[config.mk]
export PLATFORM = ihp-sg13g2
export DESIGN_NAME = imem_uart_loader
export DESIGN_NICKNAME = d
export VERILOG_FILES = /design/src/rtl/imem_uart_loader.sv
export SDC_FILE = /design/constraint.sdc
export NUM_CORES = 1
export LEC_CHECK = 0
export ABC_CLOCK_PERIOD_IN_PS = 3020
export BUFFER_PORTS_ARGS = -buffer_cell sg13g2_buf_2
export CAP_MARGIN = 10
export CELL_PAD_IN_SITES_DETAIL_PLACEMENT = 1
export CELL_PAD_IN_SITES_GLOBAL_PLACEMENT = 2
export CORE_AREA = 18 18 171 174
export CTS_BUF_LIST = sg13g2_buf_4
export CTS_CLUSTER_SIZE = 8
export DETAILED_ROUTE_END_ITERATION = 6
export DIE_AREA = 0 0 189 192
export PLACE_DENSITY_LB_ADDON = 0.05
export SYNTH_ARGS = -nofsm -noshare
export SYNTH_HDL_FRONTEND = slang
export SYNTH_SLANG_ARGS = --single-unit
[constraint.sdc]
create_clock -name clk -period 3.02 [get_ports clk]
set_input_delay 0.604 -clock clk [delete_from_list [all_inputs] [get_ports clk]]
set_output_delay 0.604 -clock clk [all_outputs]
set_load 0.02 [all_outputs]
[src/rtl/imem_uart_loader.sv]
// imem_uart_loader: UART boot loader for the single-cycle RISC-V core.
// Receives a length byte N followed by 4*N program bytes (8N1, LSB first),
// writes each little-endian word to instruction memory at byte address idx<<2,
// then releases the core from reset.
// Optional macro LOADER_CHECKSUM_EN: one trailing byte (XOR of all data bytes)
// must match before the core is released.
//
// Byte receiver: one-cycle pulses byte_valid_q (byte_q holds the data) or
// stop_err_q (bad stop bit, byte dropped). Neither is ever held; the top FSM
// consumes each pulse in the cycle it is high, with no back-pressure.
module imem_uart_loader #(
    parameter int CLK_FREQ = 100_000_000,
    parameter int BAUD     = 115_200,
    parameter int DEPTH    = 32,
    parameter int ADDR_W   = 7
) (
    input  logic              clk,
    input  logic              reset,
    input  logic              uart_rx,
    output logic              imem_we,
    output logic [ADDR_W-1:0] imem_addr,
    output logic [31:0]       imem_wdata,
    output logic              core_reset,
    output logic              load_done,
    output logic              frame_err
);

    localparam int DIV   = CLK_FREQ / BAUD;
    localparam int HALF  = DIV / 2;
    localparam int CNT_W = $clog2(DIV + 1);
    localparam int IDX_W = $clog2(DEPTH);
    localparam int LEN_W = IDX_W + 1;

    typedef enum logic [1:0] {B_IDLE, B_START, B_DATA, B_STOP} byte_state_t;

    typedef enum logic [2:0] {
        T_WAIT_LEN = 3'd0,
        T_LOAD     = 3'd1,
`ifdef LOADER_CHECKSUM_EN
        T_CHECK    = 3'd2,
`endif
        T_RUN      = 3'd3,
        T_ERROR    = 3'd4
    } top_state_t;

    // Receiver registers
    logic             rx_meta_q, rx_sync_q, rx_prev_q;
    byte_state_t      bstate_q;
    logic [CNT_W-1:0] cnt_q;
    logic [2:0]       bit_q;
    logic [7:0]       shift_q;
    logic [7:0]       byte_q;
    logic             byte_valid_q;
    logic             stop_err_q;

    // Loader registers
    top_state_t       tstate_q;
    logic [LEN_W-1:0] len_q;
    logic [IDX_W-1:0] idx_q;
    logic [1:0]       bcnt_q;
    logic [31:0]      word_q;
    logic [31:0]      word_d;
`ifdef LOADER_CHECKSUM_EN
    logic [7:0]       csum_q;
`endif

    // Two-flop synchroniser plus a delayed copy for falling-edge detection
    always_ff @(posedge clk) begin
        if (reset) begin
            rx_meta_q <= 1'b1;
            rx_sync_q <= 1'b1;
            rx_prev_q <= 1'b1;
        end else begin
            rx_meta_q <= uart_rx;
            rx_sync_q <= rx_meta_q;
            rx_prev_q <= rx_sync_q;
        end
    end

    // 8N1 byte receiver: mid-bit sampling, glitch rejection on the start bit
    always_ff @(posedge clk) begin
        if (reset) begin
            bstate_q     <= B_IDLE;
            cnt_q        <= '0;
            bit_q        <= '0;
            shift_q      <= '0;
            byte_q       <= '0;
            byte_valid_q <= 1'b0;
            stop_err_q   <= 1'b0;
        end else begin
            byte_valid_q <= 1'b0;
            stop_err_q   <= 1'b0;
            case (bstate_q)
                B_IDLE: begin
                    if (rx_prev_q && !rx_sync_q) begin
                        bstate_q <= B_START;
                        cnt_q    <= '0;
                    end
                end
                B_START: begin
                    if (cnt_q == CNT_W'(HALF - 1)) begin
                        cnt_q    <= '0;
                        bit_q    <= '0;
                        bstate_q <= rx_sync_q ? B_IDLE : B_DATA;
                    end else begin
                        cnt_q <= cnt_q + 1'b1;
                    end
                end
                B_DATA: begin
                    if (cnt_q == CNT_W'(DIV - 1)) begin
                        cnt_q   <= '0;
                        shift_q <= {rx_sync_q, shift_q[7:1]};
                        if (bit_q == 3'd7) begin
                            bstate_q <= B_STOP;
                        end else begin
                            bit_q <= bit_q + 1'b1;
                        end
                    end else begin
                        cnt_q <= cnt_q + 1'b1;
                    end
                end
                B_STOP: begin
                    if (cnt_q == CNT_W'(DIV - 1)) begin
                        cnt_q    <= '0;
                        bstate_q <= B_IDLE;
                        if (rx_sync_q) begin
                            byte_valid_q <= 1'b1;
                            byte_q       <= shift_q;
                        end else begin
                            stop_err_q <= 1'b1;
                        end
                    end else begin
                        cnt_q <= cnt_q + 1'b1;
                    end
                end
                default: bstate_q <= B_IDLE;
            endcase
        end
    end

    // Word being assembled with the incoming byte dropped into its lane
    always_comb begin
        word_d = word_q;
        word_d[{bcnt_q, 3'b000} +: 8] = byte_q;
    end

    // Loader FSM: length, word writes, optional checksum, then release the core
    always_ff @(posedge clk) begin
        if (reset) begin
            tstate_q   <= T_WAIT_LEN;
            len_q      <= '0;
            idx_q      <= '0;
            bcnt_q     <= '0;
            word_q     <= '0;
`ifdef LOADER_CHECKSUM_EN
            csum_q     <= '0;
`endif
            imem_we    <= 1'b0;
            imem_addr  <= '0;
            imem_wdata <= '0;
            core_reset <= 1'b1;
            load_done  <= 1'b0;
            frame_err  <= 1'b0;
        end else begin
            imem_we <= 1'b0;
            case (tstate_q)
                T_WAIT_LEN: begin
                    if (stop_err_q) begin
                        tstate_q  <= T_ERROR;
                        frame_err <= 1'b1;
                    end else if (byte_valid_q) begin
                        if (byte_q == 8'd0 || byte_q > 8'(DEPTH)) begin
                            tstate_q  <= T_ERROR;
                            frame_err <= 1'b1;
                        end else begin
                            len_q    <= LEN_W'(byte_q);
                            tstate_q <= T_LOAD;
                        end
                    end
                end
                T_LOAD: begin
                    if (stop_err_q) begin
                        tstate_q  <= T_ERROR;
                        frame_err <= 1'b1;
                    end else if (byte_valid_q) begin
`ifdef LOADER_CHECKSUM_EN
                        csum_q <= csum_q ^ byte_q;
`endif
                        bcnt_q <= bcnt_q + 1'b1;
                        word_q <= word_d;
                        if (bcnt_q == 2'd3) begin
                            imem_we    <= 1'b1;
                            imem_addr  <= ADDR_W'({idx_q, 2'b00});
                            imem_wdata <= word_d;
                            idx_q      <= idx_q + 1'b1;
                            if ({1'b0, idx_q} == len_q - LEN_W'(1)) begin
`ifdef LOADER_CHECKSUM_EN
                                tstate_q <= T_CHECK;
`else
                                tstate_q <= T_RUN;
`endif
                            end
                        end
                    end
                end
`ifdef LOADER_CHECKSUM_EN
                T_CHECK: begin
                    if (stop_err_q) begin
                        tstate_q  <= T_ERROR;
                        frame_err <= 1'b1;
                    end else if (byte_valid_q) begin
                        if (byte_q == csum_q) begin
                            tstate_q <= T_RUN;
                        end else begin
                            tstate_q  <= T_ERROR;
                            frame_err <= 1'b1;
                        end
                    end
                end
`endif
                T_RUN: begin
                    // Outputs change one cycle after the last write strobe
                    core_reset <= 1'b0;
                    load_done  <= 1'b1;
                end
                T_ERROR: begin
                    core_reset <= 1'b1;
                    frame_err  <= 1'b1;
                end
                default: tstate_q <= T_ERROR;
            endcase
        end
    end

endmodule

==> flow_summary.yaml, run 1 <==
sta:
  slew_headroom: 0.7683
  drv_fanout: 1
  whs_ns: 0.2857
  worst_slack_ns: 1.279
  setup-tns-final_ns: 0
  rsz0062_at_grt: "no"
  max_freq_mhz: 574.5
  hold_violations: 0
  fin_crit_sh: 0.5763
  skew_ns: 0.01112
  setup_viol: 0
  worstMarginPinSlew_ns: 0.5809
  period_needed_ns: 1.741
  report.final.slew_viol_count: 0
grt:
  grt_pass1_wl_um: 29160
  antenna_found_initial: 0
  grt_max_degree: 17
  grt_pass1_vias: 4567
  overflow: 0
  grt_use_total: 0.06945
floorplan:
  die_area_um2: 36290
  rows: 41
  core_um2: 23660
  taps: 0
  boundaryPins: 46
  die_w_um: 189
  dieHeight_um: 192
  floorplan.initialDensity: 0.4267
cts:
  cts_root_buf: "buf_4"
  cts.htree.levels: 5
  cts_resized: 0
  holdBufCountCts: 0
  cts-buffers-inserted: 49
  post-cts-setup-buffer-count: 0
  clockBufferDepth: 3
  worstSkewPairLatency_ns: 0.39
  cts_tree: "built"
  clk_pin_slew_ns: 0.04
  clkSinkCount: 117
worst_setup_path:
  timing.rr.end: "imem_wdata[5]"
  critical_path_class: "reg2reg"
  critPathRequiredTime_ns: 3.28
  rr_startpoint: "byte_valid_q"
  critical-path-top-cell-by-count: "buf_1"
  startpoint: "byte_valid_q"
  crit_arrival_ns: 2.00
  cp-start-kind: "flip-flop"
  worstPathMaxFanout: 8
  crit_path_max_incr_delay_ns: 0.28
  r2r_slack_ns: 1.28
  crit_path_end: "imem_wdata[5]"
  end_kind: "flip-flop"
  worst_r2r_path_depth: 8
  path_cells: "nand3b_1, nor3_1, nand2_1, buf_1, buf_1, buf_1, nand2_1, a21oi_1"
  slowest_stage: "nand2_1"
place:
  gp_congestion: 0.4783
  port_buffers: 43
  place_inst: 733
  post-place-ws_ns: 1.265
  dpl_cell_area_um2: 11040
  hpwl_um: 13110
finish:
  syn_to_final_growth_pct: 17.06
  fillers: 1649
  final_util: 0.4995
  fin_cells: 793
  fin_area_um2: 11820
  drive_above_1_share: 0.1211
  fin_nets: 787
  diodes: 0
synthesis:
  avgSynthCellArea_um2: 17.14
  synth_area_um2: 10090
  yosysWarningCount: 1
  yosysTopAreaCell: "dfrbpq_1"
  netlist_instances: 589
  synth-seq-cells: 117
  ys_seq_area_frac: 0.5679
  synthDominantCellAreaShare: 0.5679
  yosys-top-cells-area: "dfrbpq_1, nand2_1, a21oi_1, mux2_1, and2_1"
  ys.flop_type: "dfrbpq_1"
  ys_types: 34
drt:
  via_count: 4132
  drc: 0
  wl_per_cell_um: 22.29
  first_pass_iters: 4
  ant_nets: 0
  vias_per_cell: 5.211
  finalWirelength_um: 17680
  first_iter_violations: 171
power:
  irDropWorstVdd_mv: 3.072
  power.switching_mw: 0.4748
  p_leak_nw: 708.9
  pwr-share-clk: 0.326
  p_int_mw: 2.701
  p_seq_frac: 0.659
  total_power_mw: 3.177
  netSwitchingFraction: 0.1495
  comb_power_share: 0.014
  power_density_nw_per_um2: 268.9
worst_hold_path:
  hold_path_class: "reg2reg"
run:
  maxCapViolations: 0
run_status:
  status: "finished, violations left"
  violations: "max-fanout violations"
layout by cell type, fill, tap and decap left out, types with 6 or more instances in the layout:
cell type / count
a21oi_1: 85
and2_1: 27
buf_1: 32
buf_2: 43
buf_4: 49
dfrbpq_1: 117
inv_1: 26
mux2_1: 18
nand2_1: 137
nand2b_1: 22
nand3_1: 10
nand4_1: 9
nor2_1: 31
nor2b_1: 8
o21ai_1: 11
or2_1: 6
tiehi: 117
xnor2_1: 7
xor2_1: 10
logic make-up (layout without fill, tap and decap cells):
kind of cell | after synthesis | in the layout | share of synthesized area
xor gates and xnor gates | 17 | 17 | 0.02445
muxes | 18 | 18 | 0.03236
and+or+nand+nor | 271 | 271 | 0.2222
AOI/OAI and AO/OA | 101 | 101 | 0.09202
DFF | 117 | 117 | 0.5679
buffers and inverters | 63 | 150 | 0.05968
other | 2 | 119 | 0.001438
how the worst min path moves through the flow:
| stage | slack (ns) | startpoint | to | cells past startpoint |
|---|---|---|---|---|
| after CTS | 0.29 | frame_err | frame_err | 2 |
| after detailed placement | 0.28 | rx_meta_q | rx_sync_q | 1 |
| after global placement | 0.28 | rx_meta_q | rx_sync_q | 1 |
| after global routing | 0.30 | rx_meta_q | rx_sync_q | 1 |
| after floorplan | 0.26 | bit_q[2] | bit_q[2] | 2 |
| final | 0.29 | rx_meta_q | rx_sync_q | 1 |
worst max-delay path, delay by kind of cell, from the launching register on:
kind,cells,cell delay (ns)
simple gates,4,0.85
buf+inv,3,0.46
flops,1,0.23
compound gates,1,0.07
synthesized netlist by cell type (all sizes together) (2+ instances only):
cell type	count
and2	27
nor2b	9
or2	6
a21oi	85
nor4	5
nand3b	4
nand2	138
dfrbpq	117
xnor2	7
mux2	18
and3	2
nand3	10
nand4	9
or3	2
xor2	10
o21ai	11
nor3	4
nor2	31
nand2b	22
a22oi	4
buf	48
inv	15
routing by layer:
metal	global-route usage	vias to the layer above	wire (um)
Metal1	-	2304	-
Metal2	0.1860	1810	10330
Metal3	0.1025	18	7276
Metal4	0	0	72
Metal5	0	-	0
sequential cells by signal, summed over array words and instances, names as in the netlist, 2 cells and up:
name        cells
bcnt_q          2
bit_q           3
bstate_q        2
byte_q          8
cnt_q          10
idx_q           5
imem_addr       5
imem_wdata     32
len_q           6
shift_q         8
tstate_q        3
word_q         24
area by class of cell:
cell class | count | area (um2) | share of cell area
clock buffers | 49 | 711.2 | 0.06020
repair buffers | 75 | 622.3 | 0.05267
inverters | 15 | 81.65 | 0.006910
flip-flops and latches | 117 | 5732 | 0.4851
tie cells | 119 | 863.7 | 0.07310
clock inverters | 11 | 59.88 | 0.005068
multi-input cells | 407 | 3745 | 0.3170
power by group through the flow:
stage	Clock (mW)	Combinational, mW	Sequential [mW]
6_report	1.04	0.0458	2.09
3_5_place_dp	0	0.0433	2.12
5_1_grt	1.15	0.0539	2.09
2_1_floorplan	0	0.0370	2.11
4_1_cts	1.06	0.0434	2.09
3_3_place_gp	0	0.0428	2.12
Power figures use the tool's default switching activity.
==> run 2: changes to the inputs <==
Settings changed: ABC_CLOCK_PERIOD_IN_PS 3020 to 1700, CORE_AREA 18 18 171 174 to 18 18 176 179, DIE_AREA 0 0 189 192 to 0 0 194 197.
Clock period 3.02 ns to 1.7 ns, I/O delays scaled along.
==> run 2 against run 1 <==
Final cell count increased by 1.9%. Global-route usage down 0.24 points. Flip-flop and latch count did not move. The flow still finishes with violations (max-fanout violations). Routed wire length grew 4.4%. Largest power group unchanged. Final area increased by 0.92%. Register-to-register slack worse by 1.0 ns. Core utilization down 2.2 points. Critical path type unchanged. Clock skew down 0.0034 ns. First-iteration DRC count grew 8.2%. Hold slack lost 0.17 ns. Critical path depth down 1. Via count is 2.1% higher.
==> flow_summary.yaml, run 2 (synthesis results as in run 1) <==
run_status:
  violations: "max-fanout violations"
  status: "finished, violations left"
floorplan:
  die_area_um2: 38220
  die_w_um: 194
  taps: 0
  boundaryPins: 46
  core_um2: 25000
  rows: 42
  dieHeight_um: 197
  floorplan.initialDensity: 0.4038
cts:
  clkSinkCount: 117
  clk_pin_slew_ns: 0.03
  cts.htree.levels: 5
  cts-buffers-inserted: 49
  holdBufCountCts: 0
  post-cts-setup-buffer-count: 0
  clockBufferDepth: 3
  cts_tree: "built"
  cts_resized: 0
  cts_root_buf: "buf_4"
  worstSkewPairLatency_ns: 0.39
drt:
  drc: 0
  via_count: 4220
  first_pass_iters: 4
  metal4_length_um: 62
  first_iter_violations: 185
  ant_nets: 0
  finalWirelength_um: 18450
  vias_per_cell: 5.223
  wl_metal2_um: 10920
  wl_per_cell_um: 22.83
  wl_metal3_um: 7469
finish:
  final_cell_mix: "nand2_1, dfrbpq_1, tiehi, a21oi_1, buf_4"
  multiInputGateArea_um2: 3745
  seq_area_um2: 5732
  fin_area_um2: 11920
  fin_nets: 802
  syn_to_final_growth_pct: 18.14
  diodes: 0
  regMostFlops: "imem_wdata"
  final_common_cell: "nand2_1"
  drive_above_1_share: 0.1188
  largest_reg_flops: 32
  fillers: 1768
  reg.largest.list: "imem_wdata (32), word_q (24), cnt_q (10)"
grt:
  use_metal4: 0
  grt_pass1_vias: 4623
  overflow: 0
  metal2_usage: 0.1754
  antenna_found_initial: 0
  grt_max_degree: 17
  grt_pass1_wl_um: 29840
  use_metal3: 0.09993
  grt_use_total: 0.06704
  busiest_layer: "Metal2"
run:
  maxCapViolations: 0
sta:
  hold_violations: 0
  max_freq_mhz: 688.0
  period_needed_ns: 1.453
  rsz0062_at_grt: "no"
  setup-tns-final_ns: 0
  drv_fanout: 1
  skew_ns: 0.007726
  slew_headroom: 0.8560
  report.final.slew_viol_count: 0
  worstMarginPinSlew_ns: 0.3610
  fin_crit_sh: 0.8550
  whs_ns: 0.1183
  setup_viol: 0
worst_setup_path:
  cp-start-kind: "flip-flop"
  path_cells: "nand3b_1, nor3_1, nand2_1, buf_1, buf_1, nand2_1, a21oi_1"
  end_kind: "flip-flop"
  crit_arrival_ns: 1.71
  worstPathMaxFanout: 8
  critPathRequiredTime_ns: 1.96
  crit_path_max_incr_delay_ns: 0.26
  slowest_stage: "nor3_1"
  critical_path_class: "reg2reg"
place:
  port_buffers: 43
  gp_congestion: 0.4645
  hpwl_um: 13760
  dpl_cell_area_um2: 11150
worst_hold_path:
  hold_path_class: "in2reg"
power:
  total_power_mw: 5.641
  p_leak_nw: 781.8
  irDropWorstVdd_mv: 7.625
  power_density_nw_per_um2: 473.1
## run 2: worst paths after layout
path / cells after the start / slack (ns) / to / startpoint
setup / recovery: 7 / 0.25 / imem_addr[5] / tstate_q[0]
hold reg to reg: 1 / 0.29 / rx_sync_q / rx_meta_q
setup reg to reg: 7 / 0.25 / imem_addr[5] / tstate_q[0]
hold / removal: 2 / 0.12 / rx_meta_q / uart_rx
## run 2: critical path: cells and delay by family, from the launching register on
| kind | cells | cell delay (ns) |
|---|---|---|
| buffers and inverters | 2 | 0.32 |
| AND/OR/NAND/NOR | 4 | 0.72 |
| flip-flops | 1 | 0.22 |
| AO/OA/AOI/OAI | 1 | 0.07 |
## run 2: per-layer routing
metal,vias to the layer above,share of wire
Metal5,-,0
Metal3,24,0.40
Metal2,1871,0.59
Metal1,2325,-
Metal4,0,0.0034
## run 2: area by class of cell
cell class                      count  share of cell area
Sequential cell                   117              0.4807
Multi-Input combinational cell    407              0.3141
Tie cell                          119             0.07243
Timing Repair Buffer               90             0.06132
Clock buffer                       49             0.05965
Inverter                           15            0.006847
Clock inverter                     11            0.005021
## run 2: power breakdown
part / switching [mW] / total, mW / internal, mW
sequential: 0.00476 / 3.72 / 3.72
clock: 0.769 / 1.84 / 1.07
combinational: 0.0671 / 0.0834 / 0.0163
## run 2: through the flow
stage	instances	utilization	setup WS (ns)
finish	808	0.4771	0.2466
global route	808	0.4771	0.04253
CTS	808	0.4771	0.2159
detailed placement	748	0.4462	0.2274
global placement	748	0.4462	0.2904
floorplan	706	-	0.5643
